Note: the PDK is modified. The flow below ran on ASAP7 with modified .lib files, in which the cells' delays, pin capacitances and power were randomly rescaled. The results are therefore not those of the original ASAP7. The other PDK files (.lef, .gds, wire RC) are unchanged.

### src/rtl/shift_seq_pkg.sv
// Shared types and default sizes for the shift-register command sequencer.
package shift_seq_pkg;

    localparam int DEF_WIDTH = 4;
    localparam int DEF_CNT_W = 3;

    typedef enum logic [1:0] {
        OP_LOAD = 2'd0,
        OP_ROTR = 2'd1,
        OP_ROTL = 2'd2,
        OP_ASR  = 2'd3
    } op_e;

    typedef enum logic {
        S_IDLE  = 1'b0,
        S_SHIFT = 1'b1
    } state_e;

endpackage

### src/rtl/shift_next_value.sv
// Value the downstream register holds after one shift of the given kind (bit 0 = LSB).
module shift_next_value
    import shift_seq_pkg::*;
#(
    parameter int WIDTH = DEF_WIDTH
) (
    input  logic [WIDTH-1:0] value_i,
    input  logic [1:0]       op_i,
    output logic [WIDTH-1:0] next_o
);

    always_comb begin
        next_o = value_i;
        case (op_e'(op_i))
            OP_ROTR: next_o = {value_i[0], value_i[WIDTH-1:1]};
            OP_ROTL: next_o = {value_i[WIDTH-2:0], value_i[WIDTH-1]};
            OP_ASR:  next_o = {value_i[WIDTH-1], value_i[WIDTH-1:1]};
            default: next_o = value_i;
        endcase
    end

endmodule

### src/rtl/shift_cmd_sequencer.sv
// Sequences load/rotate/arithmetic-shift commands into the 4-bit register stage and
// tracks a shadow of its contents so the stage can be held by reloading while idle.
module shift_cmd_sequencer
    import shift_seq_pkg::*;
#(
    parameter int WIDTH = DEF_WIDTH,
    parameter int CNT_W = DEF_CNT_W
) (
    input  logic             clock,
    input  logic             reset,
    input  logic             cmd_valid,
    output logic             cmd_ready,
    input  logic [1:0]       cmd_op,
    input  logic [WIDTH-1:0] cmd_data,
    input  logic [CNT_W-1:0] cmd_count,
    output logic             ParallelLoadn,
    output logic             RotateRight,
    output logic             ASRight,
    output logic [WIDTH-1:0] Data_OUT,
    output logic             busy,
    output logic             done,
    output logic [WIDTH-1:0] shadow_q
);

    // Handshake: a command transfers on a rising edge where cmd_valid && cmd_ready;
    // cmd_ready is high only in IDLE, and the fields are sampled only at that edge.

    state_e           state_q;
    op_e              op_q;
    logic [CNT_W-1:0] cnt_q;
    logic             done_q;
    logic [WIDTH-1:0] shadow_d;

    shift_next_value #(.WIDTH(WIDTH)) u_next (
        .value_i (shadow_q),
        .op_i    (op_q),
        .next_o  (shadow_d)
    );

    always_ff @(posedge clock) begin
        if (reset) begin
            state_q  <= S_IDLE;
            shadow_q <= '0;
            cnt_q    <= '0;
            op_q     <= OP_LOAD;
            done_q   <= 1'b0;
        end else begin
            done_q <= 1'b0;
            case (state_q)
                S_IDLE: begin
                    if (cmd_valid) begin
                        if (op_e'(cmd_op) == OP_LOAD) begin
                            shadow_q <= cmd_data;
                            done_q   <= 1'b1;
                        end else if (cmd_count == '0) begin
                            done_q <= 1'b1;
                        end else begin
                            op_q    <= op_e'(cmd_op);
                            cnt_q   <= cmd_count;
                            state_q <= S_SHIFT;
                        end
                    end
                end
                S_SHIFT: begin
                    // Shadow moves in lock-step with the downstream shift on this edge.
                    shadow_q <= shadow_d;
                    cnt_q    <= cnt_q - CNT_W'(1);
                    if (cnt_q == CNT_W'(1)) begin
                        state_q <= S_IDLE;
                        done_q  <= 1'b1;
                    end
                end
                default: state_q <= S_IDLE;
            endcase
        end
    end

    assign cmd_ready     = (state_q == S_IDLE);
    assign busy          = (state_q == S_SHIFT);
    assign ParallelLoadn = busy;
    assign RotateRight   = busy && (op_q != OP_ROTL);
    assign ASRight       = busy && (op_q == OP_ASR);
    assign Data_OUT      = shadow_q;
    assign done          = done_q;

endmodule

### config.mk
export PLATFORM = asap7
export DESIGN_NAME = shift_cmd_sequencer
export DESIGN_NICKNAME = d
export VERILOG_FILES = /design/src/rtl/shift_seq_pkg.sv /design/src/rtl/shift_next_value.sv /design/src/rtl/shift_cmd_sequencer.sv
export SDC_FILE = /design/constraint.sdc
export NUM_CORES = 1
export LEC_CHECK = 0
export ABC_AREA = 0
export ABC_CLOCK_PERIOD_IN_PS = 381
export BUFFER_PORTS_ARGS = -buffer_cell BUFx2_ASAP7_75t_R
export CAP_MARGIN = 10
export CORE_UTILIZATION = 40
export CORNER = WC
export CTS_CLUSTER_SIZE = 20
export DETAILED_ROUTE_END_ITERATION = 12
export PLACE_DENSITY = 0.77
export SYNTH_ARGS = -nofsm -noshare
export SYNTH_HDL_FRONTEND = slang
export SYNTH_SLANG_ARGS = --single-unit
export WC_NLDM_LIB_FILES = /design/modified/asap7sc7p5t_AO_RVT_SS_nldm_211120.lib /design/modified/asap7sc7p5t_INVBUF_RVT_SS_nldm_220122.lib /design/modified/asap7sc7p5t_OA_RVT_SS_nldm_211120.lib /design/modified/asap7sc7p5t_SIMPLE_RVT_SS_nldm_211120.lib /design/modified/asap7sc7p5t_SEQ_RVT_SS_nldm_220123.lib
### constraint.sdc
# times in ps, capacitances in fF
create_clock -name clock -period 381 [get_ports clock]
set_clock_uncertainty 15 [all_clocks]
set_input_delay 38.1 -clock clock [delete_from_list [all_inputs] [get_ports clock]]
set_output_delay 38.1 -clock clock [all_outputs]
set_load 1 [all_outputs]
### asap7_excerpts/config.mk
# Excerpt of asap7/config.mk
# A value set with ?= is a default, which the design's own settings replace.
export DONT_USE_CELLS          = *x1p*_ASAP7* *xp*_ASAP7*
export DONT_USE_CELLS          += SDF* ICG*
export IO_PLACER_H             ?= M4
export IO_PLACER_V             ?= M5
export PLACE_DENSITY ?= 0.60
export MIN_ROUTING_LAYER       ?= M2
export MIN_CLK_ROUTING_LAYER   ?= M4
export MAX_ROUTING_LAYER       ?= M7
### asap7_excerpts/tech.lef
# Excerpt of asap7/lef/asap7_tech_1x_201209.lef
LAYER M1
  TYPE ROUTING ;
  DIRECTION VERTICAL ;
  PITCH 0.036 ;
  WIDTH 0.018 ;
END M1
LAYER M2
  TYPE ROUTING ;
  DIRECTION HORIZONTAL ;
  WIDTH 0.018 ;
  PITCH 0.045 0.036 ;
END M2
LAYER M3
  TYPE ROUTING ;
  DIRECTION VERTICAL ;
  PITCH 0.036 ;
  WIDTH 0.018 ;
END M3
LAYER M4
  TYPE ROUTING ;
  DIRECTION HORIZONTAL ;
  PITCH 0.048 ;
  WIDTH 0.024 ;
END M4
LAYER M5
  TYPE ROUTING ;
  DIRECTION VERTICAL ;
  PITCH 0.048 ;
  WIDTH 0.024 ;
END M5
LAYER M6
  TYPE ROUTING ;
  DIRECTION HORIZONTAL ;
  PITCH 0.064 ;
  WIDTH 0.032 ;
END M6
LAYER M7
  TYPE ROUTING ;
  DIRECTION VERTICAL ;
  PITCH 0.064 ;
  WIDTH 0.032 ;
  TYPE ROUTING ;
  DIRECTION VERTICAL ;
END M7
# Excerpt of asap7/lef/asap7sc7p5t_28_R_1x_220121a.lef
SITE asap7sc7p5t
  CLASS CORE ;
  SIZE 0.054 BY 0.270 ;
END asap7sc7p5t
### asap7_excerpts/setRC.tcl
# Excerpt of asap7/setRC.tcl
# Resistance in kohm and capacitance in fF, per um of wire. Final timing uses extracted values instead.
set_layer_rc -layer M2 -resistance 4.62311E-02 -capacitance 1.84542E-01
set_layer_rc -layer M3 -resistance 3.63251E-02 -capacitance 1.53955E-01
set_layer_rc -layer M4 -resistance 2.03083E-02 -capacitance 1.89434E-01
set_layer_rc -layer M5 -resistance 1.93005E-02 -capacitance 1.71593E-01
set_layer_rc -layer M6 -resistance 1.18619E-02 -capacitance 1.76146E-01
set_layer_rc -layer M7 -resistance 1.25311E-02 -capacitance 1.47030E-01
set_wire_rc -signal -resistance 3.23151E-02 -capacitance 1.73323E-01
set_wire_rc -clock -resistance 5.13971E-02 -capacitance 1.44549E-01
### asap7_excerpts/modified/cells.lib
/* Modified .lib (not the original ASAP7 values) */
/* An excerpt, not the whole library; the values are the modified ones that the flow read. Cells:
   for some kinds of gate, the type with the most total area after synthesis (run 1). It also covers
   part of the worst setup path after synthesis (run 1). Delay tables are given for some arcs of
   that path, cut to the rows and columns near its slews and loads. The other tables are samples,
   cut to their first index points. All files have the units and conditions of the first. Other
   cells, attributes and tables are omitted. */
/* /design/modified/asap7sc7p5t_AO_RVT_SS_nldm_211120.lib (modified) */
library (asap7sc7p5t_AO_RVT_SS_nldm_211120) {
  delay_model : table_lookup;
  capacitive_load_unit (1,ff);
  leakage_power_unit : "1pW";
  time_unit : "1ps";
  voltage_unit : "1V";
  input_threshold_pct_fall : 50;
  input_threshold_pct_rise : 50;
  nom_voltage : 0.63;
  output_threshold_pct_fall : 50;
  output_threshold_pct_rise : 50;
  slew_lower_threshold_pct_fall : 10;
  slew_lower_threshold_pct_rise : 10;
  slew_upper_threshold_pct_fall : 90;
  slew_upper_threshold_pct_rise : 90;
  lu_table_template (delay_template_7x7_x1) {
    variable_1 : input_net_transition;
    variable_2 : total_output_net_capacitance;
  }
  cell (AO21x1_ASAP7_75t_R) {
    area : 0.08748;
    leakage_power () {
      value : 1451.97;
    }
    pin (Y) {
      direction : output;
      function : "(A1 * A2) + (B)";
      timing () {
        related_pin : "A1";
        timing_sense : positive_unate;
        timing_type : combinational;
        cell_rise (delay_template_7x7_x1) {
          index_1 ("5, 10");
          index_2 ("0.72, 1.44, 2.88");
          values ( \
            "26.7381, 32.4278, 42.9105", \
            "28.1064, 33.7995, 44.2806" \
          );
        }
      }
    }
    pin (A1) {
      direction : input;
      capacitance : 0.699728;
    }
    pin (A2) {
      direction : input;
      capacitance : 0.718423;
    }
    pin (B) {
      direction : input;
      capacitance : 0.719632;
    }
  }
}
/* /design/modified/asap7sc7p5t_INVBUF_RVT_SS_nldm_220122.lib (modified) */
library (asap7sc7p5t_INVBUF_RVT_SS_nldm_211120) {
  lu_table_template (delay_template_7x7_x1) {
    variable_1 : input_net_transition;
    variable_2 : total_output_net_capacitance;
  }
  cell (BUFx2_ASAP7_75t_R) {
    area : 0.0729;
    leakage_power () {
      value : 3281.47;
    }
    pin (Y) {
      direction : output;
      function : "A";
      timing () {
        related_pin : "A";
        timing_sense : positive_unate;
        timing_type : combinational;
        cell_rise (delay_template_7x7_x1) {
          index_1 ("5, 10");
          index_2 ("1.44, 2.88, 5.76");
          values ( \
            "24.8952, 30.2989, 40.1527", \
            "26.8303, 32.2581, 42.0105" \
          );
        }
      }
    }
    pin (A) {
      direction : input;
      capacitance : 0.67871;
    }
  }
  cell (INVx1_ASAP7_75t_R) {
    area : 0.04374;
    leakage_power () {
      value : 657.657;
    }
    pin (Y) {
      direction : output;
      function : "!A";
      timing () {
        related_pin : "A";
        timing_sense : negative_unate;
        timing_type : combinational;
        cell_rise (delay_template_7x7_x1) {
          index_1 ("5, 10");
          index_2 ("0.72, 1.44, 2.88");
          values ( \
            "12.8175, 18.8641, 30.8035", \
            "15.1001, 21.1884, 33.1415" \
          );
        }
      }
    }
    pin (A) {
      direction : input;
      capacitance : 0.700307;
    }
  }
}
/* /design/modified/asap7sc7p5t_OA_RVT_SS_nldm_211120.lib (modified) */
library (asap7sc7p5t_OA_RVT_SS_nldm_211120) {
  lu_table_template (delay_template_7x7_x1) {
    variable_1 : input_net_transition;
    variable_2 : total_output_net_capacitance;
  }
  power_lut_template (power_template_7x7_x1) {
    variable_1 : input_transition_time;
    variable_2 : total_output_net_capacitance;
  }
  cell (OA211x2_ASAP7_75t_R) {
    area : 0.11664;
    leakage_power () {
      value : 3681.34;
    }
    pin (Y) {
      direction : output;
      function : "(A1 * B * C) + (A2 * B * C)";
      timing () {
        related_pin : "A2";
        timing_sense : positive_unate;
        timing_type : combinational;
        cell_rise (delay_template_7x7_x1) {
          index_1 ("20, 40, 80");
          index_2 ("1.44, 2.88");
          values ( \
            "43.618, 50.4165", \
            "50.2143, 56.9945", \
            "61.2544, 68.1806" \
          );
        }
      }
      internal_power () {
        related_pin : "C";
        when : "(!A1 * A2 * B)";
        rise_power (power_template_7x7_x1) {
          index_1 ("5, 10, 20");
          index_2 ("1.44, 2.88");
          values ( \
            "0.173045, 0.17758", \
            "0.172231, 0.176779", \
            "0.170798, 0.175708" \
          );
        }
      }
    }
    pin (A1) {
      direction : input;
      capacitance : 0.642576;
    }
    pin (A2) {
      direction : input;
      capacitance : 0.683592;
    }
    pin (B) {
      direction : input;
      capacitance : 0.518218;
    }
    pin (C) {
      direction : input;
      capacitance : 0.532722;
    }
  }
  cell (OA21x2_ASAP7_75t_R) {
    area : 0.10206;
    pin (Y) {
      direction : output;
      function : "(A1 * B) + (A2 * B)";
      timing () {
        related_pin : "A2";
        timing_sense : positive_unate;
        timing_type : combinational;
        cell_rise (delay_template_7x7_x1) {
          index_1 ("80, 160");
          index_2 ("2.88, 5.76");
          values ( \
            "59.1506, 69.9501", \
            "73.4411, 84.5496" \
          );
        }
      }
    }
    pin (A1) {
      direction : input;
      capacitance : 0.728467;
    }
    pin (A2) {
      direction : input;
      capacitance : 0.770952;
    }
    pin (B) {
      direction : input;
      capacitance : 0.754883;
    }
  }
}
/* /design/modified/asap7sc7p5t_SIMPLE_RVT_SS_nldm_211120.lib (modified) */
library (asap7sc7p5t_SIMPLE_RVT_SS_nldm_211120) {
  lu_table_template (delay_template_7x7_x1) {
    variable_1 : input_net_transition;
    variable_2 : total_output_net_capacitance;
  }
  power_lut_template (power_template_7x7_x1) {
    variable_1 : input_transition_time;
    variable_2 : total_output_net_capacitance;
  }
  cell (AND4x1_ASAP7_75t_R) {
    area : 0.10206;
    leakage_power () {
      value : 2642.29;
    }
    pin (Y) {
      direction : output;
      function : "(A * B * C * D)";
      timing () {
        related_pin : "A";
        timing_sense : positive_unate;
        timing_type : combinational;
        cell_rise (delay_template_7x7_x1) {
          index_1 ("5, 10, 20");
          index_2 ("0.72, 1.44, 2.88");
          values ( \
            "36.4399, 42.4984, 52.7795", \
            "37.4057, 43.4426, 53.647", \
            "39.5883, 45.6305, 55.849" \
          );
        }
      }
    }
    pin (A) {
      direction : input;
      capacitance : 0.558592;
    }
    pin (B) {
      direction : input;
      capacitance : 0.51605;
    }
    pin (C) {
      direction : input;
      capacitance : 0.512382;
    }
    pin (D) {
      direction : input;
      capacitance : 0.531746;
    }
  }
  cell (NAND2x1_ASAP7_75t_R) {
    area : 0.08748;
    leakage_power () {
      value : 1550.25;
    }
    pin (Y) {
      direction : output;
      function : "(!A) + (!B)";
      timing () {
        related_pin : "A";
        timing_sense : negative_unate;
        timing_type : combinational;
        cell_rise (delay_template_7x7_x1) {
          index_1 ("40, 80, 160, 320");
          index_2 ("1.44, 2.88");
          values ( \
            "39.0515, 50.5409", \
            "52.8239, 67.588", \
            "71.8817, 91.9574", \
            "98.1266, 125.864" \
          );
        }
      }
      internal_power () {
        related_pin : "B";
        rise_power (power_template_7x7_x1) {
          index_1 ("5, 10, 20");
          index_2 ("0.72, 1.44, 2.88");
          values ( \
            "0.161027, 0.166064, 0.169728", \
            "0.154414, 0.160721, 0.165089", \
            "0.149278, 0.15268, 0.159048" \
          );
        }
      }
    }
    pin (A) {
      direction : input;
      capacitance : 0.878654;
    }
    pin (B) {
      direction : input;
      capacitance : 0.878222;
    }
  }
  cell (NOR2x1_ASAP7_75t_R) {
    area : 0.08748;
    leakage_power () {
      value : 1230.8;
    }
    pin (Y) {
      direction : output;
      function : "(!A * !B)";
      timing () {
        related_pin : "A";
        timing_sense : negative_unate;
        timing_type : combinational;
        cell_rise (delay_template_7x7_x1) {
          index_1 ("5, 10, 20");
          index_2 ("0.72, 1.44");
          values ( \
            "18.6859, 24.917", \
            "20.8729, 27.1503", \
            "24.6589, 30.9832" \
          );
        }
      }
    }
    pin (A) {
      direction : input;
      capacitance : 1.3633;
    }
    pin (B) {
      direction : input;
      capacitance : 1.3857;
    }
  }
  cell (OR2x2_ASAP7_75t_R) {
    area : 0.08748;
    leakage_power () {
      value : 2812.29;
    }
    pin (Y) {
      direction : output;
      function : "(A) + (B)";
      timing () {
        related_pin : "A";
        timing_sense : positive_unate;
        timing_type : combinational;
        cell_rise (delay_template_7x7_x1) {
          index_1 ("5, 10, 20");
          index_2 ("1.44, 2.88");
          values ( \
            "24.6494, 29.6633", \
            "26.4287, 31.4379", \
            "29.8003, 34.7965" \
          );
        }
      }
    }
    pin (A) {
      direction : input;
      capacitance : 0.501416;
    }
    pin (B) {
      direction : input;
      capacitance : 0.51603;
    }
  }
  cell (XNOR2x2_ASAP7_75t_R) {
    area : 0.16038;
    leakage_power () {
      value : 4329.55;
    }
    pin (Y) {
      direction : output;
      function : "(A * B) + (!A * !B)";
      timing () {
        related_pin : "A";
        timing_sense : positive_unate;
        timing_type : combinational;
        when : "B";
        cell_rise (delay_template_7x7_x1) {
          index_1 ("5, 10, 20");
          index_2 ("1.44, 2.88, 5.76");
          values ( \
            "48.6611, 57.6415, 73.1581", \
            "50.6806, 59.6642, 75.1823", \
            "54.6608, 63.6279, 79.1509" \
          );
        }
      }
    }
    pin (A) {
      direction : input;
      capacitance : 1.20894;
    }
    pin (B) {
      direction : input;
      capacitance : 1.15078;
    }
  }
}
/* /design/modified/asap7sc7p5t_SEQ_RVT_SS_nldm_220123.lib (modified) */
library (asap7sc7p5t_SEQ_RVT_SS_nldm_220123) {
  lu_table_template (delay_template_7x7) {
    variable_1 : input_net_transition;
    variable_2 : total_output_net_capacitance;
  }
  power_lut_template (passive_power_template_7x1) {
    variable_1 : input_transition_time;
  }
  cell (DFFHQNx1_ASAP7_75t_R) {
    area : 0.2916;
    leakage_power () {
      value : 4313.09;
    }
    pin (QN) {
      direction : output;
      function : "IQN";
      timing () {
        related_pin : "CLK";
        timing_sense : non_unate;
        timing_type : rising_edge;
        cell_fall (delay_template_7x7) {
          index_1 ("5, 10");
          index_2 ("5.76, 11.52, 23.04");
          values ( \
            "94.0573, 120.888, 169.974", \
            "95.6286, 122.455, 171.534" \
          );
        }
      }
    }
    pin (CLK) {
      direction : input;
      capacitance : 0.553831;
      internal_power () {
        when : "(!D * !QN)";
        fall_power (passive_power_template_7x1) {
          index_1 ("5, 10, 20");
          values ( \
            "0.383607, 0.381819, 0.378337" \
          );
        }
      }
    }
    pin (D) {
      direction : input;
      capacitance : 0.65066;
    }
    ff (IQN,IQNN) {
      clocked_on : "CLK";
      next_state : "!D";
    }
  }
}
# results with the modified .lib
Yosys cells after proc, flatten, opt, wreduce, memory -nomap -nowiden
Index checks and enable logic that the tools add are counted.
{"block": "classes", "bitwise": 3, "n_addsub": 1, "muxes": 18, "n_eq_ne": 12, "reduce_logical": 8}
{"operator": "one-hot mux 4 bit (3 select lines)", "count": 1}
{"operator": "inequality test 2 bit (second input constant)", "count": 5}
{"operator": "2-to-1 mux 3 bit", "count": 3}
{"operator": "2-to-1 mux 1 bit", "count": 8}
{"operator": "2-to-1 mux 4 bit", "count": 2}
{"operator": "one-hot mux 4 bit (2 select lines)", "count": 1}
{"operator": "AND reduction 4 bit", "count": 2}
{"operator": "one-hot mux 3 bit (2 select lines)", "count": 1}
{"operator": "AND reduction 3 bit", "count": 2}
{"operator": "equality test 2 bit (second input constant)", "count": 2}
{"operator": "inequality test 4 x 1 -> 1 bit (second input constant)", "count": 1}
{"operator": "one-hot mux 1 bit (2 select lines)", "count": 2}
{"operator": "equality test 3 x 1 -> 1 bit (second input constant)", "count": 1}
{"operator": "logical NOT 3 bit", "count": 1}
{"operator": "inequality test 3 x 1 -> 1 bit (second input constant)", "count": 1}
{"operator": "NOT 1 bit", "count": 3}
{"operator": "subtractor 3 x 1 -> 3 bit (second input constant)", "count": 1}
{"operator": "equality test 2 x 1 -> 1 bit (second input constant)", "count": 1}
{"operator": "logical AND 1 bit", "count": 2}
{"operator": "logical NOT 2 bit", "count": 1}
{"operator": "inequality test 2 x 1 -> 1 bit (second input constant)", "count": 1}
{"block": "totals", "reg_bits": 11, "output_inout_bits": 14, "inputBits": 12, "elab_cells": 48}

Logic depth before layout (Yosys ltp)
Gate-level depths: netlist (run 1).
{"block": "depth", "ltp_word": 5, "ltp_mapped": 5, "depth_no_buf": 4}

Cells and area by module
A second synthesis (run 1) with hierarchy kept.
{"block": "unflattened", "cells_unflattened": 99, "hier_area_um2": 11.154}
{"mod": "shift_cmd_sequencer", "cells_per_inst": 78, "n_inst": 1, "area_each_um2": 9.244, "seq_area_each_um2": 3.208}
{"mod": "shift_next_value", "cells_per_inst": 21, "n_inst": 1, "area_each_um2": 1.910, "seq_area_each_um2": 0.000}

Worst setup path before layout (run 1)
Ideal clock, no wire load.
{"block": "synth_path", "kind": "register -> register", "from": "reg state_q, in the netlist ParallelLoadn", "to": "reg shadow_q[3], in the netlist Data_OUT[3]", "stages_incl_launch_ff": 5, "synth_period_minus_slack_ps": 352.6, "slack_ps": 28.4, "arrival_time_ps": 313.7, "required_ps": 342.2, "path_buffers": 0, "path_cell_list": "DFFHQNx1 -> NAND2x1 -> OA21x2 -> OA211x2 -> OR2x2"}
{"block": "synth_via", "elab_chain_len": 3, "word_cells_on_any_way": 7, "classes_between": "eq/ne: 4; mux: 1; bitwise: 1; reduce/logical: 1"}
{"element": "from (decl)", "line_no": "shift_cmd_sequencer.sv:28", "source": "state_e state_q;"}
{"element": "from (signal assigned)", "line_no": "shift_cmd_sequencer.sv:42", "source": "state_q <= S_IDLE;"}
{"element": "from (signal assigned)", "line_no": "shift_cmd_sequencer.sv:60", "source": "state_q <= S_SHIFT;"}
{"element": "from (signal assigned)", "line_no": "shift_cmd_sequencer.sv:69", "source": "state_q <= S_IDLE;"}
{"element": "NOT 1 bit"}
{"element": "inequality test 2 x 1 -> 1 bit (no source line) / inequality test 2 bit (equally long branches)"}
{"element": "AND reduction 4 bit (no source line)"}
{"element": "to (signal assigned)", "line_no": "shift_cmd_sequencer.sv:53", "source": "shadow_q <= cmd_data;"}
{"element": "to (signal assigned)", "line_no": "shift_cmd_sequencer.sv:66", "source": "shadow_q <= shadow_d;"}
{"element": "to (decl)", "line_no": "shift_cmd_sequencer.sv:22", "source": "output logic [WIDTH-1:0] shadow_q"}
Parallel ways exist; a longest one is shown, timed or not.
A chain may end at the register's enable or synchronous reset.

Final worst setup path (run 1)
{"block": "layout_path", "from": "reg state_q, in the netlist ParallelLoadn", "to": "out ASRight"}
{"block": "layout_via", "elab_chain_len": 1}
{"element": "logical AND 1 bit", "line_no": "shift_cmd_sequencer.sv:82", "source": "assign ASRight = busy && (op_q == OP_ASR);"}
{"element": "to (decl)", "line_no": "shift_cmd_sequencer.sv:18", "source": "output logic ASRight,"}
Every way passes these cells.

Use of the excerpt's cells after synthesis (run 1)
{"cell": "DFFHQNx1", "count": 11, "total_area_um2": 3.208}
{"cell": "NAND2x1", "count": 9, "total_area_um2": 0.787}
{"cell": "OA211x2", "count": 6, "total_area_um2": 0.700}
{"cell": "AO21x1", "count": 6, "total_area_um2": 0.525}
{"cell": "AND4x1", "count": 5, "total_area_um2": 0.510}
{"cell": "OA21x2", "count": 5, "total_area_um2": 0.510}
{"cell": "INVx1", "count": 10, "total_area_um2": 0.437}
{"cell": "OR2x2", "count": 5, "total_area_um2": 0.437}
{"cell": "BUFx2", "count": 5, "total_area_um2": 0.364}
{"cell": "NOR2x1", "count": 2, "total_area_um2": 0.175}
{"cell": "XNOR2x2", "count": 1, "total_area_um2": 0.160}
{"cell": "other types (14)", "count": 25, "total_area_um2": 2.901}
{"cell": "all cells", "count": 90, "total_area_um2": 10.716}

Cell delays on the worst setup path before layout (run 1)
Ideal clock, no wire load.
{"block": "synth_path_start", "kind": "register -> register", "launch_clk_at_ps": 0.0}
{"cell": "DFFHQNx1", "arc": "CLK->QN", "edge_in_out": "rise->fall", "input_slew_ps": 0.0, "fanout": 8, "output_load_fF": 8.66, "arc_delay_ps": 106.0, "out_arrival_ps": 106.0}
{"cell": "NAND2x1", "arc": "A->Y", "edge_in_out": "fall->rise", "input_slew_ps": 92.9, "fanout": 3, "output_load_fF": 2.73, "arc_delay_ps": 69.8, "out_arrival_ps": 175.8}
{"cell": "OA21x2", "arc": "A2->Y", "edge_in_out": "rise->rise", "input_slew_ps": 80.2, "fanout": 5, "output_load_fF": 4.41, "arc_delay_ps": 64.9, "out_arrival_ps": 240.8}
{"cell": "OA211x2", "arc": "A2->Y", "edge_in_out": "rise->rise", "input_slew_ps": 42.7, "fanout": 1, "output_load_fF": 0.49, "arc_delay_ps": 46.5, "out_arrival_ps": 287.3}
{"cell": "OR2x2", "arc": "A->Y", "edge_in_out": "rise->rise", "input_slew_ps": 18.3, "fanout": 1, "output_load_fF": 0.65, "arc_delay_ps": 26.5, "out_arrival_ps": 313.7}
{"block": "synth_path_end", "arrival_time_ps": 313.7, "required_ps": 342.2, "slack_ps": 28.4}

# results with the modified .lib
==> flow_summary.ini, run 1 <==
[status]
run_status = finished, final reports clean

[job]
drv_cap = 0

[worst_setup_path]
setup.worst_path.start_class = flop
r2r-end = Data_OUT[1]$_SDFFE_PP0P_
worst-r2r-cell-count = 5
timing.rr.start = ParallelLoadn$_SDFF_PP0_
setup.reg_to_reg.worst_slack_ps = 25
critical_path_data_required_time_ps = 328
endpoint_kind = output pin
critPathKind = flop to output pin
critPathArrivalTime_ps = 319
largest_fanout_of_any_net_on_the_critical_path = 8

[sta]
fin_crit_ps = 372.4
max_slew.worst_pin.slew_ps = 119.3
rsz0062_at_grt = no
tns_ps = 0
timing.final.hold_violations = 0
layout_worst_path_cycle_share_pct = 97.74
slew_violations = 0
setup_viol_count_final = 0
timing.max_slew.rel_slack_pct = 62.71
max_freq_ghz = 2.685

[power]
power_per_cell_area_nw_per_um2 = 5360
power.leakage_nw = 237.7
worst_ir_drop_vdd_uv = 2511
total_power_mw = 0.07354

[clock_tree]
number_of_buffers_created_by_cts = 3
max_h_tree_level = 1
root_buffer_selected_by_cts = BUFx2
clock_path_buffers = 2
clock_insertion_delay_at_the_later_pin_of_the_skew_report_ps = 67
clk_pin_slew_worst_paths_ps = 42
tritoncts = done
tritoncts_num_sinks = 11

[worst_hold_path]
hold_end = op_q[1]$_SDFFE_PP0P_
worst_hold_path.num_cells = 2
worstHoldPathType = input port to flop
hold_start = cmd_op[1]

[floorplanning]
boundaryPins = 26
core_region_area_um2 = 24.93
die_width_um = 7.175
die_h_um = 7.175
floorplan.initialDensity_pct = 42.98
fp.dieArea_um2 = 51.48
rows = 18

[grt]
track_usage_pct = 5.828
most_used_layer_global_route = M3
groute.layer.m3.usage_pct = 11.57
grt_max_degree = 11
grt_pass1_wl_um = 368
via_count_of_the_first_global_routing_pass = 891
grt_util_m4_pct = 2.399
grt_total_ovfl = 0
groute.layer.m2.usage_pct = 10.90

[logic_synthesis]
netlist-cell-type-count = 25
syn_nets = 102
synth.yosys.warnings = 1
synth-xor-area-share_pct = 1.497
postSynthCellCount = 90
synth_comb_area_leader = simple AND/OR/NAND/NOR gates
ys_seq_area_share_pct = 29.93
count_of_state_elements_after_synthesis = 11
yosys.area_share.adder_pct = 0
synth.avg_cell_area_um2 = 0.1191
area_fraction_in_compound_gates_after_synthesis_pct = 26.67
area_share_of_and_or_nand_nor_cells_after_synthesis_pct = 30.48
mappedNetlistArea_um2 = 10.72

[placement]
dp.final_hpwl_um = 179.1
finalWeightedCongestion = 0.4948
number_of_port_buffers = 25

[layout]
drive_above_1_share_pct = 52.54
area_delta_synth_final_pct = 28.03
antenna_cells_inserted = 0
final_nets = 131
layout.filler_cells = 137

[route]
route.detailed.drc = 0
wl_per_cell_um = 1.468
drt-total-wl_um = 226
dr.pass1.iters = 2
avgViaCountPerCell = 5.935
drtIter0Drc = 4
dr_total_vias = 914
drtAntennaViolNets = 0
[cell usage in the layout (no fill, tap or decap), types with 2 or more instances in the layout]
master / n
AND3x1: 2
OR2x2: 5
DFFHQNx1: 10
NAND2x1: 9
AND2x2: 4
OA211x2: 6
INVx1: 9
AND4x1: 5
OA21x2: 5
OR3x1: 5
AOI21x1: 2
NOR2x1: 2
BUFx2: 35
AOI211x1: 3
AO21x1: 6
INVx2: 2
[per-stage QoR]
step | worst slack [ps] | hold slack, ps | utilization [%] | std cells | instance area, um2
floorplan | 28.42 | 17.70 | - | 90 | 10.72
detailed placement | 24.08 | 67.56 | 53.16 | 148 | 13.25
CTS | 10.34 | 12.99 | 54.97 | 154 | 13.71
global placement | 31.15 | 68.28 | 53.16 | 148 | 13.25
global route | 1.230 | 10.11 | 55.03 | 154 | 13.72
finish | 8.616 | 12.17 | 55.03 | 154 | 13.72
[registers in the layout, indices dropped and copies added, names as in the netlist]
signal	count
Data_OUT	4
ParallelLoadn	1
cnt_q	3
done	1
op_q	2
[what timing repair did]
action / CTS / global route
gates resized for setup: 1 / 1
setup endpoints to repair: 1 / 1
endpoints found under the hold margin: 4 / 0
setup buffers: 1 / 0
pin swaps: 0 / 0
hold buffers: 1 / 0
[worst max path at each step]
stage	from	to	cells past startpoint
final	ParallelLoadn$_SDFF_PP0_	ASRight	4
after global placement	ParallelLoadn$_SDFF_PP0_	Data_OUT[3]$_SDFFE_PP0P_	5
after floorplan	ParallelLoadn$_SDFF_PP0_	Data_OUT[3]$_SDFFE_PP0P_	4
after CTS	ParallelLoadn$_SDFF_PP0_	ASRight	4
after detailed placement	ParallelLoadn$_SDFF_PP0_	Data_OUT[3]$_SDFFE_PP0P_	5
after global routing	ParallelLoadn$_SDFF_PP0_	ASRight	4
[where the power goes]
| group | total (mW) | switching, mW | internal, mW | leakage (nW) |
|---|---|---|---|---|
| registers | 0.0294 | 0.00340 | 0.0260 | 42.1 |
| logic | 0.0253 | 0.0132 | 0.0118 | 189 |
| clock network | 0.0189 | 0.0114 | 0.00745 | 6.56 |
[metal layers]
metal,share of wire [%],wire [um]
M2,34,76
M3,48,109
M4,10,23
M5,7.5,17
M6,0,0
M7,0,0
[layout make-up]
type | count | area, um2 | area share [%]
multi-input cells | 60 | 6.284 | 45.80
flip-flops and latches | 11 | 3.222 | 23.49
repair buffers | 31 | 2.260 | 16.47
well taps | 36 | 1.050 | 7.651
inverters | 12 | 0.6124 | 4.463
clock buffers | 4 | 0.2916 | 2.125
[synthesized netlist by cell type (all sizes together)]
| library cell | instances | share of area, % |
|---|---|---|
| BUF | 7 | 5.9 |
| AND4 | 5 | 4.8 |
| OAI21 | 1 | 1.1 |
| OR3 | 5 | 4.1 |
| AND2 | 4 | 3.3 |
| AOI211 | 3 | 4.9 |
| OR4 | 1 | 0.95 |
| NAND2 | 9 | 7.3 |
| NAND3 | 1 | 2.7 |
| AO21 | 7 | 5.9 |
| OA211 | 6 | 6.5 |
| OA21 | 5 | 4.8 |
| AO221 | 1 | 1.4 |
| OR2 | 5 | 4.1 |
| NOR2 | 2 | 1.6 |
| AOI21 | 2 | 2.2 |
| AND3 | 2 | 1.6 |
| DFFHQN | 11 | 30 |
| INV | 12 | 5.6 |
| XNOR2 | 1 | 1.5 |
[kinds of logic after synthesis]
family | Yosys count
DFF | 11
buffers and inverters | 19
xor gates and xnor gates | 1
and+or+nand+nor | 34
AOI/OAI and AO/OA | 25
[worst max-delay path, cell delays in order (launching register included)]
cell,delay (ps)
DFFHQNx2,86
BUFx2,52
OR3x1,51
INVx1,29
BUFx2,35
Note: power is estimated with default switching activity, not from simulation.
==> inputs of run 2 (changes only) <==
ABC_CLOCK_PERIOD_IN_PS = 360   (was 381)
clock period = 360 ps   (was 381 ps; I/O delays follow)
# results with the modified .lib
==> run 2 against run 1 <==
Net effect: clock power is 6% higher; sequential share of layout area down 1.4 points; die area unchanged; total power rose by 9.8%; critical path depth unchanged; clock-buffer cell count unchanged; sequential cell count is the same; cell area up 6.9%; non-clock buffer count rose by 10; core utilization up 3.8 points; global-route usage increased by 0.096 points; cell count increased by 6.5%; largest power group unchanged.
==> flow_summary.ini, run 2 (synthesis results as in run 1) <==
[worst_setup_path]
crit_family = flip-flops
setup.worst_path.start = ParallelLoadn$_SDFF_PP0_
largest_fanout_of_any_net_on_the_critical_path = 3
crit_path_max_incr_delay_ps = 97
critPathArrivalTime_ps = 308
critical_path_data_required_time_ps = 309
timing.rr.start = op_q[0]$_SDFFE_PP0P_
worst_path_max_delay_cell = DFFHQNx2
setup.worst_path.start_class = flop
critPathKind = flop to output pin
worstPathBufferInverterCount = 3
endpoint_kind = output pin
critical_path_cell_sequence = BUFx6f -> OR3x1 -> INVx2 -> BUFx3

[route]
dr.pass1.iters = 2
route.detailed.drc = 0
drtIter0Drc = 6
dr_total_vias = 923
drt-total-wl_um = 230
drtAntennaViolNets = 0
wl_per_cell_um = 1.402
avgViaCountPerCell = 5.628

[floorplanning]
boundaryPins = 26
die_h_um = 7.175
core_region_area_um2 = 24.93
fp.dieArea_um2 = 51.48
floorplan.initialDensity_pct = 42.98
rows = 18
die_width_um = 7.175

[grt]
via_count_of_the_first_global_routing_pass = 887
groute.layer.m3.usage_pct = 11.57
groute.layer.m2.usage_pct = 12.11
grt_max_degree = 9
grt_pass1_wl_um = 380
grt_total_ovfl = 0
grt_util_m4_pct = 2.564
track_usage_pct = 5.925
most_used_layer_global_route = M2

[placement]
finalWeightedCongestion = 0.4941
post-place-cells = 151
preCtsSetupSlack_ps = 10.76
dp.final_hpwl_um = 169.9
number_of_port_buffers = 25

[sta]
layout_worst_path_cycle_share_pct = 99.59
rsz0062_at_grt = yes
setup_viol_count_final = 0
max_freq_ghz = 2.789
timing.hold.ws_ps = 9.032
fin_crit_ps = 358.5
timing.max_slew.rel_slack_pct = 73.59
final.setup.worst_slack_ps = 1.471
slew_violations = 0
max_slew.worst_pin.slew_ps = 84.52
timing.final.hold_violations = 0

[clock_tree]
max_h_tree_level = 1
root_buffer_selected_by_cts = BUFx2
clk_pin_slew_worst_paths_ps = 44
tritoncts = done
number_of_buffers_created_by_cts = 3
clock_insertion_delay_at_the_later_pin_of_the_skew_report_ps = 68
tritoncts_num_sinks = 11
clock_path_buffers = 2

[layout]
layout.cells.most_common_list = 40 x BUFx2, 9 x DFFHQNx1, 9 x NAND2x1
drive_above_1_share_pct = 57.81
register_area_um2 = 3.237
antenna_cells_inserted = 0
area_delta_synth_final_pct = 36.87
final_nets = 141
combined_area_of_the_multi_input_logic_cells_um2 = 6.284
layout_commonest_cell = BUFx2
layout.filler_cells = 141
final_instance_count_excl_fillers = 164
largest_register_ff_count = 4

[power]
worst_ir_drop_vdd_uv = 2765
power.leakage_nw = 273.2
power_per_cell_area_nw_per_um2 = 5507

[worst_hold_path]
worstHoldPathType = input port to flop
hold_start = cmd_op[1]

[status]
run_status = finished, final reports clean

[job]
drv_cap = 0
run 2: metrics by stage:
| stage | instance area (um2) | power (mW) | setup TNS, ps | util [%] |
|---|---|---|---|---|
| 6_report | 14.67 | 0.08077 | 0 | 58.83 |
| 3_5_place_dp | 13.49 | 0.05877 | 0 | 54.09 |
| 2_1_floorplan | 10.72 | 0.05194 | 0 | - |
| 5_1_grt | 14.67 | 0.08380 | -7.954 | 58.83 |
| 4_1_cts | 14.30 | 0.07957 | 0 | 57.37 |
| 3_3_place_gp | 13.49 | 0.05860 | 0 | 54.09 |
run 2: layout make-up:
| type | instances | share of cell area, % |
|---|---|---|
| Multi-Input combinational cell | 60 | 42.84 |
| Sequential cell | 11 | 22.07 |
| Timing Repair Buffer | 41 | 21.67 |
| Tap cell | 36 | 7.157 |
| Inverter | 12 | 4.274 |
| Clock buffer | 4 | 1.988 |
run 2: repair_timing:
item,4_1_cts,5_1_grt
endpoints found under the setup margin,2,5
hold buffers,1,0
hold endpoints to repair,4,0
cloned,0,0
pin swaps,0,1
gates resized for setup,5,7
setup buffers,5,3
run 2: report_power, final:
| part | total [mW] | switching (mW) | internal, mW |
|---|---|---|---|
| Combinational | 0.0303 | 0.0154 | 0.0147 |
| Sequential | 0.0305 | 0.00291 | 0.0275 |
| Clock | 0.0200 | 0.0121 | 0.00789 |
| Total | 0.0808 | 0.0304 | 0.0501 |
run 2: worst paths after layout:
| kind | slack (ps) | depth (start not counted) | to |
|---|---|---|---|
| hold reg to reg | 69 | 1 | Data_OUT[0]$_SDFFE_PP0P_ |
| hold / removal | 9 | 2 | op_q[1]$_SDFFE_PP0P_ |
| setup / recovery | 1 | 4 | ASRight |
| setup reg to reg | 12 | 5 | Data_OUT[1]$_SDFFE_PP0P_ |
run 2: layer usage:
layer | wire, um | up-vias
M1 | - | 381
M2 | 89 | 467
M3 | 107 | 55
M4 | 20 | 20
M5 | 14 | 0
M6 | 0 | 0
M7 | 0 | -
==> inputs of run 3 (changes only) <==
CORE_ASPECT_RATIO = 1.1   (was not set)
# results with the modified .lib
==> run 3 against run 2 <==
Net effect: clock-buffer cell count unchanged; clock power about the same; sequential share of layout area increased by 0.37 points; register-to-register slack got worse by 6 ps; maximum frequency increased by 1.0%; critical path type is now flop to flop.
==> flow_summary.ini, run 3 (synthesis results as in run 1) <==
[layout]
register_area_um2 = 3.251
drive_above_1_share_pct = 56.80
combined_area_of_the_multi_input_logic_cells_um2 = 6.284
stdcell_area_um2 = 14.49
final_instance_count_excl_fillers = 163
layout_commonest_cell = BUFx2
layout.cells.most_common_list = 38 x BUFx2, 9 x INVx1, 9 x NAND2x1
largest_register_ff_count = 4
antenna_cells_inserted = 0
layout.filler_cells = 140
area_delta_synth_final_pct = 35.24
final_nets = 138

[route]
drt-total-wl_um = 238
wl_per_cell_um = 1.460
drtAntennaViolNets = 0
dr_total_vias = 946
dr.pass1.iters = 2
avgViaCountPerCell = 5.804
route.detailed.drc = 0
drtIter0Drc = 25

[placement]
number_of_port_buffers = 25
finalWeightedCongestion = 0.4679
post-place-cells = 152
dp.final_hpwl_um = 184.5
dpl-instance-area_um2 = 13.53

[sta]
timing.final.hold_violations = 0
max_slew.worst_pin.slew_ps = 70.34
max_freq_ghz = 2.817
layout_worst_path_cycle_share_pct = 98.59
slew_violations = 0
tns_ps = 0
setup_viol_count_final = 0
fin_crit_ps = 354.9
timing.max_slew.rel_slack_pct = 78.02

[grt]
grt_max_degree = 10
grt_pass1_wl_um = 392
track_usage_pct = 5.928
grt_total_ovfl = 0
via_count_of_the_first_global_routing_pass = 920

[floorplanning]
floorplan.initialDensity_pct = 42.98
die_h_um = 7.429
die_width_um = 6.935
boundaryPins = 26
fp.dieArea_um2 = 51.52
rows = 19
core_region_area_um2 = 24.93

[worst_setup_path]
critical_path_data_required_time_ps = 407
critPathArrivalTime_ps = 402
endpoint_kind = flop
largest_fanout_of_any_net_on_the_critical_path = 5
critPathKind = flop to flop
setup.worst_path.start_class = flop
worst-r2r-cell-count = 5

[power]
pwr-share-seq_pct = 38.4
power.leakage_nw = 263.7
total_power_mw = 0.08023
total_switching_power_mw = 0.03022
switching_share_pct = 37.67
p_clk_share_pct = 24.7
pwr-share-comb_pct = 36.9
power_per_cell_area_nw_per_um2 = 5536
power_report.internal_total_mw = 0.04975
worst_ir_drop_vdd_uv = 2333

[job]
drv_cap = 0

[clock_tree]
clock_insertion_delay_at_the_later_pin_of_the_skew_report_ps = 67
clk_pin_slew_worst_paths_ps = 42
tritoncts = done
number_of_buffers_created_by_cts = 3
root_buffer_selected_by_cts = BUFx2
tritoncts_num_sinks = 11
max_h_tree_level = 1
clock_path_buffers = 2

[status]
run_status = finished, final reports clean

[worst_hold_path]
worstHoldPathType = input port to flop
worst_hold_path.num_cells = 2
==> run 3: cell types whose count changed in the layout (fill, tap and decap cells not counted) <==
cell / change
INVx2: -1
DFFHQNx1: -1
BUFx2: -2
BUFx3: -1
DFFHQNx2: +1
INVx1: +1
==> run 3: power by group through the flow <==
stage | sequential (mW) | combinational, mW | clock (mW)
global placement | 0.0324 | 0.0263 | 0
detailed placement | 0.0324 | 0.0266 | 0
global route | 0.0310 | 0.0309 | 0.0213
floorplan | 0.0317 | 0.0203 | 0
finish | 0.0308 | 0.0296 | 0.0198
CTS | 0.0307 | 0.0285 | 0.0199
==> run 3: cell type report <==
cell class                 count  share of cell area, %
multi-input combinational     60                  43.36
sequential                    11                  22.43
inverter                      12                  4.225
timing repair buffer          38                  20.32
clock buffer                   4                  2.012
tap                           38                  7.646
==> run 3: routing by layer <==
| metal | global-route usage [%] | share of wire, % | vias to the layer above | routed length (um) |
|---|---|---|---|---|
| M3 | 12.55 | 50 | 65 | 118 |
| M4 | 2.769 | 10 | 15 | 24 |
| M6 | 0 | 0 | 0 | 0 |
| M5 | 2.972 | 5.0 | 0 | 12 |
| M2 | 10.50 | 34 | 491 | 82 |
| M1 | - | - | 375 | - |
| M7 | 0 | 0 | - | 0 |
==> run 3: through the flow <==
stage | util, % | hold slack (ps) | setup WS [ps]
after global routing | 58.13 | 8.105 | -0.03794
after global placement | 54.27 | 63.25 | 14.87
final | 58.13 | 9.507 | 5.073
after CTS | 56.84 | 10.19 | 3.335
after detailed placement | 54.27 | 63.15 | 12.96
after floorplan | - | 15.60 | 7.416
==> run 3: worst paths after layout <==
check | from | to | slack, ps
hold / removal | cmd_op[1] | op_q[1]$_SDFFE_PP0P_ | 10
setup reg to reg | op_q[0]$_SDFFE_PP0P_ | Data_OUT[1]$_SDFFE_PP0P_ | 5
hold reg to reg | Data_OUT[0]$_SDFFE_PP0P_ | Data_OUT[0]$_SDFFE_PP0P_ | 70
setup / recovery | op_q[0]$_SDFFE_PP0P_ | Data_OUT[1]$_SDFFE_PP0P_ | 5
==> run 3: worst max-delay path: stages, from the launching register on <==
cell	delay (ps)
DFFHQNx2	94
BUFx2	47
AO21x2	51
OA21x2	45
OR3x1	46
OA211x2	51
==> run 3: repair_timing <==
action	in CTS	in global routing
hold buffers	1	0
pin swaps	0	1
endpoints found under the setup margin	2	5
endpoints found under the hold margin	4	0
setup buffers	3	3
gates resized for setup	3	4
